## src/rtl/rom_pipe_pkg.sv

```systemverilog
// rom_pkg: shared constants and helpers for the pipelined ROM
// Contents: clog2, LEAF_ADDR_W (address bits resolved inside one LUT bank),
//           leaf_count (number of 16-word LUT banks for a given depth)
package rom_pkg;

   localparam int LEAF_ADDR_W = 4;

   function automatic int clog2(input int n);
      int r;
      r = 0;
      for (int i = 0; i < 32; i++) if ((1 << r) < n) r++;
      return r;
   endfunction

   function automatic int leaf_count(input int depth);
      return depth >> LEAF_ADDR_W;
   endfunction

endpackage

```

## src/rtl/rom_pipe_leaf16.sv

```systemverilog
// rom_leaf16: combinational 16-word LUT bank, one LUT4 per data bit
// Ports: ADDR  word select within the bank
//        DATA  selected word; bit b of word w is INIT16[w*WIDTH+b]
module rom_leaf16
   import rom_pkg::*;
#(
   parameter int                  WIDTH  = 8,
   parameter logic [16*WIDTH-1:0] INIT16 = '0
) (
   input  logic [LEAF_ADDR_W-1:0] ADDR,
   output logic [WIDTH-1:0]       DATA
);

   for (genvar b = 0; b < WIDTH; b++) begin : g_bit
      logic [15:0] t;
      for (genvar w = 0; w < 16; w++) begin : g_w
         assign t[w] = INIT16[w*WIDTH+b];
      end
      assign DATA[b] = t[ADDR];
   end

endmodule

```

## src/rtl/rom_pipe.sv

```systemverilog
// rom_pipe: pipelined ROM with valid/ready handshake, contents fixed by INIT
// Ports: CLK/RESET (async, active-high); I_ADDR/I_VALID/I_READY address in;
//        O_DATA/O_ADDR/O_VALID/O_READY word out with its source address.
// Build option ROM_PIPE_EN: register the leaf words between the LUT banks and
//        the mux tree (latency 2); without it the read is 1 cycle.
module rom_pipe
   import rom_pkg::*;
#(
   parameter int                       WIDTH  = 8,
   parameter int                       DEPTH  = 256,
   parameter logic [DEPTH*WIDTH-1:0]   INIT   = '0,
   localparam int                      ADDR_W = clog2(DEPTH)
) (
   input  logic              CLK,
   input  logic              RESET,
   input  logic [ADDR_W-1:0] I_ADDR,
   input  logic              I_VALID,
   output logic              I_READY,
   output logic [WIDTH-1:0]  O_DATA,
   output logic [ADDR_W-1:0] O_ADDR,
   output logic              O_VALID,
   input  logic              O_READY
);

   localparam int L  = leaf_count(DEPTH);
   localparam int U  = ADDR_W - LEAF_ADDR_W;
   localparam int UW = U > 0 ? U : 1;

   logic              stall;
   logic [L*WIDTH-1:0] leaf_c, leaf_s;
   logic [ADDR_W-1:0]  addr_s;
   logic               valid_s;
   logic [UW-1:0]      hi;
   logic [WIDTH-1:0]   node [0:2*L-2];

   // one stall signal freezes every stage, so bubbles are kept, never squeezed
   assign stall   = O_VALID && !O_READY;
   assign I_READY = !stall;

   for (genvar i = 0; i < L; i++) begin : g_leaf
      rom_leaf16 #(.WIDTH(WIDTH), .INIT16(INIT[i*16*WIDTH +: 16*WIDTH])) u_leaf (
         .ADDR(I_ADDR[LEAF_ADDR_W-1:0]),
         .DATA(leaf_c[i*WIDTH +: WIDTH])
      );
   end

`ifdef ROM_PIPE_EN
   logic [L*WIDTH-1:0] leaf_q;
   logic [ADDR_W-1:0]  addr_q;
   logic               valid_q;
   always_ff @(posedge CLK or posedge RESET)
      if (RESET) begin
         leaf_q  <= '0;
         addr_q  <= '0;
         valid_q <= 1'b0;
      end else if (!stall) begin
         leaf_q  <= leaf_c;
         addr_q  <= I_ADDR;
         valid_q <= I_VALID;
      end
   assign leaf_s  = leaf_q;
   assign addr_s  = addr_q;
   assign valid_s = valid_q;
`else
   assign leaf_s  = leaf_c;
   assign addr_s  = I_ADDR;
   assign valid_s = I_VALID;
`endif

   // heap-ordered 2:1 tree: node n has children 2n+1 (bit 0) and 2n+2 (bit 1),
   // leaves sit at L-1.., and a node at depth d selects on upper bit U-1-d
   assign hi = UW'(addr_s >> LEAF_ADDR_W);

   for (genvar i = 0; i < L; i++) begin : g_tleaf
      assign node[L-1+i] = leaf_s[i*WIDTH +: WIDTH];
   end

   for (genvar n = 0; n < L - 1; n++) begin : g_mux
      localparam int DP = clog2(n + 2) - 1;
      assign node[n] = hi[U-1-DP] ? node[2*n+2] : node[2*n+1];
   end

   always_ff @(posedge CLK or posedge RESET)
      if (RESET) begin
         O_VALID <= 1'b0;
         O_DATA  <= '0;
         O_ADDR  <= '0;
      end else if (!stall) begin
         O_VALID <= valid_s;
         O_DATA  <= node[0];
         O_ADDR  <= addr_s;
      end

endmodule

```

## config.mk

```make
export PLATFORM = asap7
export DESIGN_NAME = rom_pipe
export DESIGN_NICKNAME = d
export VERILOG_FILES = /design/src/rtl/rom_pipe_pkg.sv /design/src/rtl/rom_pipe_leaf16.sv /design/src/rtl/rom_pipe.sv
export SDC_FILE = /design/constraint.sdc
export NUM_CORES = 1
export LEC_CHECK = 0
export ABC_CLOCK_PERIOD_IN_PS = 195
export BUFFER_PORTS_ARGS = -buffer_cell BUFx4_ASAP7_75t_R
export CAP_MARGIN = 15
export CELL_PAD_IN_SITES_DETAIL_PLACEMENT = 1
export CELL_PAD_IN_SITES_GLOBAL_PLACEMENT = 1
export CORE_UTILIZATION = 33
export CORNER = TC
export CTS_BUF_LIST = BUFx4_ASAP7_75t_R
export CTS_CLUSTER_SIZE = 30
export DETAILED_ROUTE_END_ITERATION = 16
export PLACE_DENSITY_LB_ADDON = 0.1
export SYNTH_ARGS = -nofsm -noshare
export SYNTH_HDL_FRONTEND = slang
export SYNTH_SLANG_ARGS = --single-unit
```

## constraint.sdc

```tcl
# times in ps, capacitances in fF
create_clock -name CLK -period 195 [get_ports CLK]
set_clock_uncertainty 5 [all_clocks]
set_input_delay 19.5 -clock CLK [delete_from_list [all_inputs] [get_ports CLK]]
set_output_delay 19.5 -clock CLK [all_outputs]
set_load 1 [all_outputs]
```

## asap7_excerpts/config.mk

```make
# Some lines of asap7/config.mk
# A value set with ?= is a default, which the design's own settings replace.
export DONT_USE_CELLS          = *x1p*_ASAP7* *xp*_ASAP7*
export DONT_USE_CELLS          += SDF* ICG*
export MIN_ROUTING_LAYER       ?= M2
export MIN_CLK_ROUTING_LAYER   ?= M4
export MAX_ROUTING_LAYER       ?= M7
```

## asap7_excerpts/tech.lef

```lef
# Some lines of asap7/lef/asap7_tech_1x_201209.lef
LAYER M2
  TYPE ROUTING ;
  DIRECTION HORIZONTAL ;
  WIDTH 0.018 ;
  PITCH 0.045 0.036 ;
END M2
LAYER M3
  TYPE ROUTING ;
  DIRECTION VERTICAL ;
  PITCH 0.036 ;
  WIDTH 0.018 ;
END M3
LAYER M4
  TYPE ROUTING ;
  DIRECTION HORIZONTAL ;
  PITCH 0.048 ;
  WIDTH 0.024 ;
END M4
LAYER M5
  TYPE ROUTING ;
  DIRECTION VERTICAL ;
  PITCH 0.048 ;
  WIDTH 0.024 ;
END M5
LAYER M6
  TYPE ROUTING ;
  DIRECTION HORIZONTAL ;
  PITCH 0.064 ;
  WIDTH 0.032 ;
END M6
LAYER M7
  TYPE ROUTING ;
  DIRECTION VERTICAL ;
  PITCH 0.064 ;
  WIDTH 0.032 ;
  TYPE ROUTING ;
  DIRECTION VERTICAL ;
END M7
# Some lines of asap7/lef/asap7sc7p5t_28_R_1x_220121a.lef
SITE asap7sc7p5t
  CLASS CORE ;
  SIZE 0.054 BY 0.270 ;
END asap7sc7p5t
```

## asap7_excerpts/setRC.tcl

```tcl
# Some lines of asap7/setRC.tcl
# Resistance in kohm and capacitance in fF, per um of wire. Final timing uses extracted values instead.
set_layer_rc -layer M2 -resistance 4.62311E-02 -capacitance 1.84542E-01
set_layer_rc -layer M3 -resistance 3.63251E-02 -capacitance 1.53955E-01
set_layer_rc -layer M4 -resistance 2.03083E-02 -capacitance 1.89434E-01
set_layer_rc -layer M5 -resistance 1.93005E-02 -capacitance 1.71593E-01
set_layer_rc -layer M6 -resistance 1.18619E-02 -capacitance 1.76146E-01
set_layer_rc -layer M7 -resistance 1.25311E-02 -capacitance 1.47030E-01
set_wire_rc -signal -resistance 3.23151E-02 -capacitance 1.73323E-01
set_wire_rc -clock -resistance 5.13971E-02 -capacitance 1.44549E-01
```

## asap7_excerpts/cells.lib

```liberty
/* Parts of the Liberty data used for synthesis and timing (excerpt, values as in the source).
   Cells: for some kinds of gate, the type with the most total area after synthesis of the first
   run. It also covers part of the worst setup path after synthesis of the first run. Some of that
   path's arcs have their delay table, with only the index points near the path's slews and loads.
   The other tables are samples, cut to their first index points. All files have the units and
   conditions of the first. Everything else is left out. */
/* asap7/lib/NLDM/asap7sc7p5t_AO_RVT_TT_nldm_211120.lib.gz */
library (asap7sc7p5t_AO_RVT_TT_nldm_211120) {
  delay_model : table_lookup;
  capacitive_load_unit (1,ff);
  leakage_power_unit : "1pW";
  time_unit : "1ps";
  voltage_unit : "1V";
  nom_temperature : 25;
  nom_voltage : 0.7;
  operating_conditions (PVT_0P7V_25C) {
    process : 1;
    temperature : 25;
    voltage : 0.7;
  }
  lu_table_template (delay_template_7x7_x1) {
    variable_1 : input_net_transition;
    variable_2 : total_output_net_capacitance;
  }
  power_lut_template (power_template_7x7_x1) {
    variable_1 : input_transition_time;
    variable_2 : total_output_net_capacitance;
  }
  cell (AO21x2_ASAP7_75t_R) {
    area : 0.10206;
    leakage_power () {
      value : 173.034;
    }
    pin (Y) {
      direction : output;
      function : "(A1 * A2) + (B)";
      timing () {
        related_pin : "A2";
        timing_sense : positive_unate;
        timing_type : combinational;
        cell_rise (delay_template_7x7_x1) {
          index_1 ("20, 40, 80");
          index_2 ("1.44, 2.88, 5.76");
          values ( \
            "24.8748, 28.5894, 34.9262", \
            "30.2295, 33.9394, 40.3208", \
            "37.2741, 41.0506, 47.4901" \
          );
        }
      }
      internal_power () {
        related_pin : "B";
        when : "(!A1 * !A2)";
        rise_power (power_template_7x7_x1) {
          index_1 ("5, 10");
          index_2 ("1.44, 2.88, 5.76");
          values ( \
            "0.168997, 0.17741, 0.184944", \
            "0.165393, 0.173412, 0.181299" \
          );
        }
      }
    }
    pin (A1) {
      direction : input;
      capacitance : 0.556339;
    }
    pin (A2) {
      direction : input;
      capacitance : 0.5718;
    }
    pin (B) {
      direction : input;
      capacitance : 0.572446;
    }
  }
}
/* asap7/lib/NLDM/asap7sc7p5t_INVBUF_RVT_TT_nldm_220122.lib.gz */
library (asap7sc7p5t_INVBUF_RVT_TT_nldm_211120) {
  lu_table_template (delay_template_7x7_x1) {
    variable_1 : input_net_transition;
    variable_2 : total_output_net_capacitance;
  }
  cell (BUFx6f_ASAP7_75t_R) {
    area : 0.1458;
    pin (Y) {
      direction : output;
      function : "A";
      timing () {
        related_pin : "A";
        timing_sense : positive_unate;
        timing_type : combinational;
        cell_fall (delay_template_7x7_x1) {
          index_1 ("20, 40");
          index_2 ("2.88, 5.76, 11.52");
          values ( \
            "21.2604, 23.4789, 27.2467", \
            "27.2737, 29.6023, 33.501" \
          );
        }
      }
    }
    pin (A) {
      direction : input;
      capacitance : 1.20287;
    }
  }
}
/* asap7/lib/NLDM/asap7sc7p5t_OA_RVT_TT_nldm_211120.lib.gz */
library (asap7sc7p5t_OA_RVT_TT_nldm_211120) {
  cell (OA21x2_ASAP7_75t_R) {
    area : 0.10206;
    leakage_power () {
      value : 177.822;
    }
    pin (Y) {
      direction : output;
      function : "(A1 * B) + (A2 * B)";
    }
    pin (A1) {
      direction : input;
      capacitance : 0.554684;
    }
    pin (A2) {
      direction : input;
      capacitance : 0.584891;
    }
    pin (B) {
      direction : input;
      capacitance : 0.572654;
    }
  }
}
/* asap7/lib/NLDM/asap7sc7p5t_SEQ_RVT_TT_nldm_220123.lib */
library (asap7sc7p5t_SEQ_RVT_TT_nldm_220123) {
  lu_table_template (delay_template_7x7) {
    variable_1 : input_net_transition;
    variable_2 : total_output_net_capacitance;
  }
  power_lut_template (passive_power_template_7x1) {
    variable_1 : input_transition_time;
  }
  cell (DFFASRHQNx1_ASAP7_75t_R) {
    area : 0.37908;
    leakage_power () {
      value : 288.555;
    }
    pin (QN) {
      direction : output;
      function : "IQN";
      timing () {
        related_pin : "CLK";
        timing_sense : non_unate;
        timing_type : rising_edge;
        cell_fall (delay_template_7x7) {
          index_1 ("5, 10, 20");
          index_2 ("0.72, 1.44, 2.88");
          values ( \
            "52.3163, 58.133, 67.2161", \
            "54.0278, 59.8579, 68.9454", \
            "57.3852, 63.2169, 72.3062" \
          );
        }
      }
    }
    pin (CLK) {
      direction : input;
      capacitance : 0.462899;
      internal_power () {
        when : "(!D * !RESETN * !SETN * !QN)";
        rise_power (passive_power_template_7x1) {
          index_1 ("5, 10");
          values ( \
            "0.267014, 0.264108" \
          );
        }
      }
    }
    pin (D) {
      direction : input;
      capacitance : 0.561679;
    }
    pin (RESETN) {
      direction : input;
      capacitance : 0.73979;
    }
    pin (SETN) {
      direction : input;
      capacitance : 1.07945;
    }
    ff (IQN,IQNN) {
      clear : "!SETN";
      clocked_on : "CLK";
      next_state : "!D";
      preset : "!RESETN";
    }
  }
}
/* asap7/lib/NLDM/asap7sc7p5t_SIMPLE_RVT_TT_nldm_211120.lib.gz */
library (asap7sc7p5t_SIMPLE_RVT_TT_nldm_211120) {
  lu_table_template (delay_template_7x7_x1) {
    variable_1 : input_net_transition;
    variable_2 : total_output_net_capacitance;
  }
  cell (NOR2x2_ASAP7_75t_R) {
    area : 0.1458;
    pin (Y) {
      direction : output;
      function : "(!A * !B)";
      timing () {
        related_pin : "A";
        timing_sense : negative_unate;
        timing_type : combinational;
        cell_rise (delay_template_7x7_x1) {
          index_1 ("10, 20");
          index_2 ("2.88, 5.76");
          values ( \
            "13.8412, 19.5567", \
            "16.5588, 22.3175" \
          );
        }
      }
    }
    pin (A) {
      direction : input;
      capacitance : 1.93079;
    }
    pin (B) {
      direction : input;
      capacitance : 2.05083;
    }
  }
}
```

== Yosys cells after proc, flatten, opt, wreduce, memory -nomap -nowiden ==
Memories as Yosys holds them, arrays and structs flattened. A register that Yosys moved wholly into a read port is not among the register bits.
Cells that the tools add are included.
Operators by class
  reductions and logical operators: 4
Operators by type and width (number)
  $logic_not 1->1: 3
  $logic_and 1x1->1: 1
Storage, ports and cells
  register bits: 9
  output and inout port bits: 18
  bits in read-only memories: 16
  memories: 1
Memory list
  (name not given): depth 16, bits a word 1, read ports 1, clocked after Yosys merged registers in 1, write ports 0, line rom_pipe_leaf16.sv:19  | assign DATA[b] = t[ADDR];

== Depth between registers and ports, before layout ==
Gate-level depths: netlist of the first run.
  depth after elaboration: 3
  depth in mapped cells: 3
  gate-level depth less buffers: 2

== By module ==
Synthesis of the first run repeated with hierarchy kept, for this count alone.
Second synthesis, totals
  cells, all modules: 454
  area, all modules: 42.267 um2
By module, submodules not included
  rom_pipe: cells each 310, instances 1, area each 32.236 um2
  rom_leaf16: cells each 9, instances 16, area each 0.627 um2

== Worst setup path after synthesis of the first run ==
Ideal clock, no wire load.
  kind: register -> register
  start point: register O_VALID
  end point: register O_ADDR[0]
  path buffers: 1
  slack: 45.1 ps
  cell stages (with the launch flop): 4
  library setup time: 18.8 ps
  data arrival time: 126.1 ps
  cell sequence: DFFASRHQNx1 BUFx6f NOR2x2 AO21x2
On the way
  longest elaborated chain between the ends: 1
RTL lines
  start, declared: line rom_pipe.sv:21  | output logic O_VALID,
  start signal, assigned: line rom_pipe.sv:89  | O_VALID <= valid_s;
  $logic_and 1x1->1: line rom_pipe.sv:37  | assign stall = O_VALID && !O_READY;
  end signal, assigned: line rom_pipe.sv:91  | O_ADDR <= addr_s;
  end, declared: line rom_pipe.sv:20  | output logic [ADDR_W-1:0] O_ADDR,
No other way between the ends.
A chain may end at the register's enable or synchronous reset.

== Final worst setup path of the first run ==
  start point: register O_VALID
  end point: output port O_VALID
No word-level cell between the ends.

== Use of the excerpt's cells after synthesis of the first run ==
Instances and area
  DFFASRHQNx1: number 9, area 3.412 um2
  AO21x2: number 8, area 0.816 um2
  OA21x2: number 8, area 0.816 um2
  BUFx6f: number 1, area 0.146 um2
  NOR2x2: number 1, area 0.146 um2
  types not in the excerpt (6): number 23, area 1.356 um2
  all cells: number 50, area 6.692 um2

== Slew, load and delay along the worst setup path after synthesis of the first run ==
Ideal clock, no wire load.
Launch
  kind: register -> register
  clock arrival at the launching flip-flop: 0.0 ps
Arc by arc
  DFFASRHQNx1: timing arc CLK -> QN, edges rise -> fall, input slew 0.0 ps, load 1.20 fF, cell delay 54.5 ps
  BUFx6f: timing arc A -> Y, edges fall -> fall, input slew 25.6 ps, load 6.99 fF, cell delay 26.0 ps
  NOR2x2: timing arc A -> Y, edges fall -> rise, input slew 13.0 ps, load 5.72 fF, cell delay 20.3 ps
  AO21x2: timing arc A2 -> Y, edges rise -> rise, input slew 30.1 ps, load 0.56 fF, cell delay 25.3 ps
End of the path
  data arrival time: 126.1 ps
  required time: 171.2 ps
  slack: 45.1 ps

==> results of run 1 <==
## registers in the layout, indices dropped and copies added (netlist names)
name,flops
O_VALID,1
O_ADDR,8
## metrics by stage
step / std cells / TNS [ps] / worst slack, ps
3_5_place_dp: 109 / 0 / 31.40
5_1_grt: 117 / -4.478 / -4.478
2_1_floorplan: 65 / 0 / 45.08
3_3_place_gp: 109 / 0 / 33.36
6_report: 117 / -0.04348 / -0.04348
4_1_cts: 117 / -0.6044 / -0.6044
## cell usage after synthesis
master,instances
DFFASRHQNx1,9
TIELOx1,1
OA21x2,8
BUFx4f,1
AO21x2,8
INVx1,11
BUFx2,8
BUFx6f,1
OR2x2,1
NOR2x2,1
TIEHIx1,1
## power by group through the flow
stage / clock, mW / sequential, mW / combinational, mW
global route: 0.0580 / 0.0521 / 0.0434
finish: 0.0557 / 0.0519 / 0.0411
floorplan: 0 / 0.0523 / 0.0248
detailed placement: 0 / 0.0528 / 0.0386
global placement: 0 / 0.0527 / 0.0382
CTS: 0.0559 / 0.0520 / 0.0413
## cells in the final DEF (no fill, tap or decap)
master,n
AO21x2,8
BUFx2,2
BUFx3,3
BUFx4,23
BUFx4f,1
BUFx6f,1
DFFASRHQNx1,9
INVx1,9
INVx2,2
NOR2x2,1
OA21x2,8
OR2x2,1
TIEHIx1,9
TIELOx1,8
## final timing paths
check | slack [ps] | endpoint
worst min-delay path | 7 | O_ADDR[6]$_DFFE_PP0N_
max in group asynchronous | 161 | O_ADDR[1]$_DFFE_PP0N_
min in group CLK | 10 | O_ADDR[3]$_DFFE_PP0N_
worst min register to register | 67 | O_ADDR[3]$_DFFE_PP0N_
worst max register to register | 11 | O_ADDR[5]$_DFFE_PP0N_
worst max-delay path | -0.04 | O_VALID
## cells by family (layout without fill, tap and decap cells)
family / Yosys count / after routing / share of synthesized area [%]
buffers and inverters: 21 / 41 / 19.83
AOI/OAI and AO/OA: 16 / 16 / 24.40
DFF: 9 / 9 / 50.98
other: 2 / 17 / 1.307
and+or+nand+nor: 2 / 2 / 3.486
## timing repair
action                     in CTS  in global routing
hold endpoints to repair       10                  0
setup buffers                   2                  0
pin swaps                       1                  1
setup endpoints to repair       2                  2
hold buffers                    2                  0
gates cloned                    0                  0
gates resized for setup         3                  2
## per-layer routing
metal,vias to the layer above,GRT usage (%),routed length (um)
M1,195,-,-
M2,240,8.189,50
M3,37,8.815,66
M4,22,3.100,15
M5,0,3.791,16
M6,0,0,0
M7,-,0,0
## cell type report
cell class,count,area [um2],area share (%)
clock buffers,4,0.4082,3.894
inverters,11,0.5103,4.868
flip-flops and latches,9,3.412,32.55
tie cells,17,0.7436,7.093
repair buffers,26,2.610,24.90
well taps,32,0.9331,8.901
multi-input cells,18,1.866,17.80
## critical path: cells and delay by family, from the launching register on
family,cells,cell delay [ps]
buf+inv,3,53
flops,1,70
==> out/metrics.yaml, run 1 <==
root_buffer: "BUFx4"
vias: 494
r2r_start: "O_VALID$_DFFE_PP0N_"
p_switching_mw: 0.03724
ir_drop_mv: 4.572
num_antenna_cells: 0
crit_start: "O_VALID$_DFFE_PP0N_"
final-setup-viol-count: 1
synth_top_area_cell: "DFFASRHQNx1"
grt_pass1_vias: 544
synthDistinctLibCells: 11
syn_to_final_growth_pct: 56.65
cp-start-kind: "flop"
first_pass_iters: 2
htreeDepth: 1
synthCells: 50
clock_power_share_pct: 37.5
ys_ff_latch: 9
power_mw: 0.1486
worst_pin_slew_ps: 75.49
io_pins: 30
grt-ovfl-total: 0
start_util_pct: 34.98
yosysSeqAreaShare_pct: 50.98
place_hpwl_um: 115.3
die_y_um: 6.503
synth.top_cell.area_share_pct: 50.98
intPower_mw: 0.1114
crit_required_ps: 171
dpl-instance-area_um2: 9.667
fillers: 144
die_area_um2: 42.29
p_per_area_nw_per_um2: 14180
path_cells: "BUFx3 -> INVx2 -> BUFx6f"
fin_crit_sh_pct: 100.0
grt_max_degree: 10
outcome: "finished with violations"
reg2reg_depth: 4
postLayoutCellArea_um2: 10.48
final_antenna_net_count: 0
endpoint_kind: "output pin"
syn-mean-instance-area_um2: 0.1338
fin_util_pct: 54.80
drc_errors: 0
worst-setup-path-type: "reg2out"
dr.first_iter.drc_count: 2
grt_pass1_wl_um: 240
maxCapViolations: 0
grt_use_total_pct: 4.788
cp_max_fo: 2
numCtsBuffers: 3
hp-class: "in2async"
slowest_delay_ps: 70
vias_per_cell: 4.222
core_area_um2: 19.13
clockBufferDepth: 2
clk_latency_ps: 47
clkTransAtPathRegs_ps: 14
seqPwrFrac_pct: 34.9
numClockSinks: 9
cts_tree: "built"
syn_area_um2: 6.692
chipWidth_um: 6.503
yosys_warnings: 1
p_leak_nw: 7.280
slowest_stage: "DFFASRHQNx1"
p_comb_share_pct: 27.6
final.setup.worst_slack_ps: -0.04348
period_needed_ps: 195.0
drt_wl_total_um: 148
hold_viol_final: 0
slew_viol_final: 0
nets: 98
drive_gt1_share_pct: 58.82
relSlewSlack_pct: 76.41
rows: 16
wl_per_cell_um: 1.265
violations: "setup timing"
rsz0062_at_grt: "yes"
place_congestion: 0.4798
fmax_mhz: 5127
p_sw_share_pct: 25.06
hold_ws_ps: 6.881
crit_arrival_ps: 171
port_buffers: 21
synth_area_leaders: "DFFASRHQNx1 (51%), AO21x2 (12%), OA21x2 (12%)"
(Power assumes the default switching activity.)
==> run 2, diff against run 1 <==
--- a/config.mk
+++ b/config.mk
@@ -10,9 +10,8 @@
 export CAP_MARGIN = 15
 export CELL_PAD_IN_SITES_DETAIL_PLACEMENT = 1
 export CELL_PAD_IN_SITES_GLOBAL_PLACEMENT = 1
-export CORE_UTILIZATION = 33
+export CORE_UTILIZATION = 32
 export CORNER = TC
-export CTS_BUF_LIST = BUFx4_ASAP7_75t_R
 export CTS_CLUSTER_SIZE = 30
 export DETAILED_ROUTE_END_ITERATION = 16
 export PLACE_DENSITY_LB_ADDON = 0.1
==> out/metrics.yaml, run 2 (synthesized netlist as in run 1, its figures left out) <==
outcome: "finished, final reports clean"
grt_use_total_pct: 4.206
first_pass_iters: 2
cp_max_fo: 7
hold_ws_ps: 5.668
p_per_area_nw_per_um2: 12720
numClockSinks: 9
clockBufferDepth: 2
p_leak_nw: 7.117
layout_common_cells: "BUFx4 (19), DFFASRHQNx1 (9), TIEHIx1 (9), INVx1 (9)"
timing.rr.end: "O_ADDR[7]$_DFFE_PP0N_"
fillers: 156
die_area_um2: 43.20
nets: 98
crit_buf_inv: 2
io_pins: 30
worst_pin_slew_ps: 73.03
port_buffers: 21
crit_required_ps: 171
slowest_delay_ps: 71
ir_drop_mv: 3.515
rsz0062_at_grt: "yes"
drc_errors: 0
fin_crit_sh_pct: 97.14
drive_gt1_share_pct: 58.82
worst-setup-path-type: "reg2out"
crit_family: "flip-flops"
final_common_cell: "BUFx4"
numCtsBuffers: 3
reg2reg_depth: 4
root_buffer: "BUFx2"
min_to: "O_VALID$_DFFE_PP0N_"
ff2ff_setup_slack_ps: 11
slew_viol_final: 0
rows: 16
grt_max_degree: 11
core_area_um2: 19.60
wl_per_cell_um: 1.154
slowest_stage: "DFFASRHQNx1"
htreeDepth: 1
grt-ovfl-total: 0
grt_pass1_wl_um: 217
grt_pass1_vias: 499
postLayoutCellArea_um2: 10.38
largest_register_ffs: 8
dpl-instance-area_um2: 9.667
hp-class: "in2reg"
die_y_um: 6.573
whs_path_depth: 2
crit_arrival_ps: 165
fmax_mhz: 5279
top_regs: "O_ADDR x8, O_VALID x1"
relSlewSlack_pct: 77.18
syn_to_final_growth_pct: 55.13
start_util_pct: 34.15
maxCapViolations: 0
period_needed_ps: 189.4
hold_viol_final: 0
cts_tree: "built"
cp-start-kind: "flop"
path_cells: "NOR2x2 -> INVx2 -> BUFx6f"
num_antenna_cells: 0
clk_latency_ps: 38
path_depth: 3
vias: 480
vias_per_cell: 4.103
endpoint_kind: "output pin"
place_hpwl_um: 108.9
dr.first_iter.drc_count: 5
drt_wl_total_um: 135
top_register: "O_ADDR"
hold_path.startpoint: "I_VALID"
clkTransAtPathRegs_ps: 18
r2r_start: "O_VALID$_DFFE_PP0N_"
final-setup-viol-count: 0
chipWidth_um: 6.573
final_antenna_net_count: 0
place_congestion: 0.4759
[run 2: metal layers]
| metal | part of all wire (%) | vias to the layer above | routed length [um] | GRT usage [%] |
|---|---|---|---|---|
| M7 | 0 | - | 0 | 0 |
| M6 | 0 | 0 | 0 | 0 |
| M5 | 7.4 | 0 | 10 | 3.245 |
| M4 | 8.9 | 15 | 12 | 2.178 |
| M3 | 42 | 34 | 57 | 7.260 |
| M2 | 40 | 236 | 54 | 8.326 |
| M1 | - | 195 | - | - |
[run 2: how the worst max path moves through the flow]
stage / start / end / slack, ps
2_1_floorplan: O_VALID$_DFFE_PP0N_ / O_ADDR[0]$_DFFE_PP0N_ / 45
3_3_place_gp: O_VALID$_DFFE_PP0N_ / O_ADDR[1]$_DFFE_PP0N_ / 34
3_5_place_dp: O_VALID$_DFFE_PP0N_ / O_ADDR[0]$_DFFE_PP0N_ / 32
4_1_cts: O_VALID$_DFFE_PP0N_ / I_READY / 0.4
5_1_grt: O_VALID$_DFFE_PP0N_ / I_READY / -2
6_report: O_VALID$_DFFE_PP0N_ / I_READY / 6
[run 2: area by class of cell]
cell class / count / area (um2) / share of cell area (%)
Clock buffer: 4 / 0.2916 / 2.809
Inverter: 11 / 0.5103 / 4.916
Multi-Input combinational cell: 18 / 1.866 / 17.98
Sequential cell: 9 / 3.412 / 32.87
Tap cell: 32 / 0.9331 / 8.989
Tie cell: 17 / 0.7436 / 7.163
Timing Repair Buffer: 26 / 2.624 / 25.28
[run 2: stage by stage]
step                setup TNS [ps]  setup WS (ps)  instances  util (%)  power [mW]
detailed placement               0          32.02        109     49.33     0.09119
global placement                 0          33.99        109     49.33     0.09097
CTS                              0         0.3872        115     51.79      0.1314
finish                           0          5.569        117     52.98      0.1320
global route                -1.828         -1.828        117     52.98      0.1370
floorplan                        0          45.08         65         -     0.07712
[run 2: worst reg2reg max path: cells and delay by family, from the launching register on]
kind	cells	stage delay [ps]
flip-flops	1	71
AO/OA/AOI/OAI	2	50
buffers and inverters	2	54
[run 2: report_power, final]
part	internal [mW]	total (mW)	switching (mW)	leakage (nW)
sequential	0.0499	0.0518	0.00187	1.59
clock	0.0207	0.0392	0.0185	0.273
combinational	0.0251	0.0411	0.0160	5.25
total	0.0957	0.132	0.0363	7.12
[run 2: timing repair]
action,4_1_cts,5_1_grt
hold buffers,1,0
setup buffers,1,2
resized for setup,2,3
pin swaps,0,1
cloned,0,0
endpoints found under the hold margin,9,0
setup endpoints to repair,2,2
==> run 3, diff against run 2 <==
==> constraint.sdc (replaced) <==
# times in ps, capacitances in fF
create_clock -name CLK -period 195 [get_ports CLK]
set_clock_uncertainty 5 [all_clocks]
set_input_delay 9.75 -clock CLK [delete_from_list [all_inputs] [get_ports CLK]]
set_output_delay 9.75 -clock CLK [all_outputs]
set_load 1 [all_outputs]
==> out/metrics.yaml, run 3 (synthesized netlist as in run 1, its figures left out) <==
outcome: "finished, final reports clean"
seqPwrFrac_pct: 34.3
numCtsBuffers: 3
wl_m4_um: 18
hold_ws_ps: 2.105
fin_crit_sh_pct: 96.71
vias_per_cell: 4.359
largest_register_ffs: 8
clockBufferDepth: 2
crit_required_ps: 225
first_pass_iters: 2
worst-setup-path-type: "reg2reg"
use_m3_pct: 7.335
top_regs: "O_ADDR x8, O_VALID x1"
seq_area_um2: 3.412
final.setup.worst_slack_ps: 6.413
p_per_area_nw_per_um2: 14420
final_antenna_net_count: 0
cts_tree: "built"
io_pins: 30
top_register: "O_ADDR"
intPower_mw: 0.1114
rsz0062_at_grt: "no"
grt_util_m4_pct: 2.673
clock_power_share_pct: 38.9
drt_wl_total_um: 147
final_cells: 117
dr.first_iter.drc_count: 3
grt-ovfl-total: 0
fmax_mhz: 5303
wl_per_cell_um: 1.256
dr_wl_m3_um: 58
rows: 16
place_hpwl_um: 110.4
vias: 510
hold_viol_final: 0
wl_m2_um: 57
place_congestion: 0.4730
p_switching_mw: 0.03915
postLayoutCellArea_um2: 10.44
layout_common_cells: "BUFx4 (20), INVx1 (10), DFFASRHQNx1 (9), TIEHIx1 (9)"
htreeDepth: 1
numClockSinks: 9
clkTransAtPathRegs_ps: 21
clk_latency_ps: 40
hp-class: "in2async"
final_common_cell: "BUFx4"
port_buffers: 21
grt_max_degree: 10
fin_util_pct: 53.27
finalSetupTns_ps: 0
core_area_um2: 19.60
root_buffer: "BUFx2"
crit_arrival_ps: 219
m2_usage_pct: 9.848
chipWidth_um: 6.573
fillers: 160
relSlewSlack_pct: 75.74
worst_pin_slew_ps: 77.64
endpoint_kind: "flop"
cp_max_fo: 6
dpl-instance-area_um2: 9.667
die_area_um2: 43.20
grt_pass1_wl_um: 242
drc_errors: 0
start_util_pct: 34.15
preCtsSetupSlack_ps: 22.32
grt_busiest_layer: "M2"
die_y_um: 6.573
grt_pass1_vias: 539
p_sw_share_pct: 26.00
num_antenna_cells: 0
ir_drop_mv: 4.398
final-setup-viol-count: 0
period_needed_ps: 188.6
syn_to_final_growth_pct: 56.00
grt_use_total_pct: 4.758
nets: 98
cp-start-kind: "flop"
power_mw: 0.1506
maxCapViolations: 0
p_comb_share_pct: 26.9
drive_gt1_share_pct: 57.65
p_leak_nw: 7.189
multi_input_area_um2: 1.866
slew_viol_final: 0
place_inst: 109
[run 3: cell types whose count changed in the layout (fill, tap and decap cells not counted)]
cell / previous run / this run
BUFx3: 4 / 3
BUFx4: 19 / 20
INVx2: 2 / 1
INVx1: 9 / 10
BUFx10: 0 / 1
BUFx6f: 1 / 0
[run 3: timing repair]
action | 4_1_cts | 5_1_grt
endpoints found under the hold margin | 10 | 0
cloned | 0 | 0
endpoints found under the setup margin | 1 | 1
pin swaps | 1 | 0
setup buffers | 2 | 0
hold buffers | 2 | 0
gates resized for setup | 0 | 2
[run 3: final cells by class]
type | instances | share of cell area, %
flip-flops and latches | 9 | 32.68
multi-input cells | 18 | 17.88
well taps | 32 | 8.939
tie cells | 17 | 7.123
clock buffers | 4 | 4.050
repair buffers | 26 | 24.58
inverters | 11 | 4.749
[run 3: routing by layer]
metal	up-vias	part of all wire, %
M2	260	39
M3	38	39
M5	2	8.8
M4	15	12
M7	-	0
M6	0	0
M1	195	-
[run 3: worst paths after layout]
check / startpoint / endpoint / slack [ps] / cells past startpoint
worst min register to register: O_ADDR[7]$_DFFE_PP0N_ / O_ADDR[7]$_DFFE_PP0N_ / 67 / 2
worst max-delay path: O_VALID$_DFFE_PP0N_ / O_ADDR[0]$_DFFE_PP0N_ / 6 / 4
worst min-delay path: RESET / O_VALID$_DFFE_PP0N_ / 2 / 3
min in group CLK: I_ADDR[3] / O_ADDR[3]$_DFFE_PP0N_ / 5 / 3
worst max register to register: O_VALID$_DFFE_PP0N_ / O_ADDR[0]$_DFFE_PP0N_ / 6 / 4
max in group asynchronous: RESET / O_ADDR[0]$_DFFE_PP0N_ / 162 / 3
[run 3: worst max-delay path, stage by stage (launching register included)]
cell and delay (ps):
DFFASRHQNx1 73, BUFx3 31, BUFx3 24, OA21x2 24, AO21x2 25
[run 3: power by group through the flow]
| stage | Combinational [mW] | Sequential, mW | Clock, mW |
|---|---|---|---|
| 2_1_floorplan | 0.0248 | 0.0523 | 0 |
| 3_3_place_gp | 0.0380 | 0.0530 | 0 |
| 3_5_place_dp | 0.0381 | 0.0531 | 0 |
| 4_1_cts | 0.0404 | 0.0517 | 0.0584 |
| 5_1_grt | 0.0428 | 0.0519 | 0.0611 |
| 6_report | 0.0404 | 0.0516 | 0.0585 |
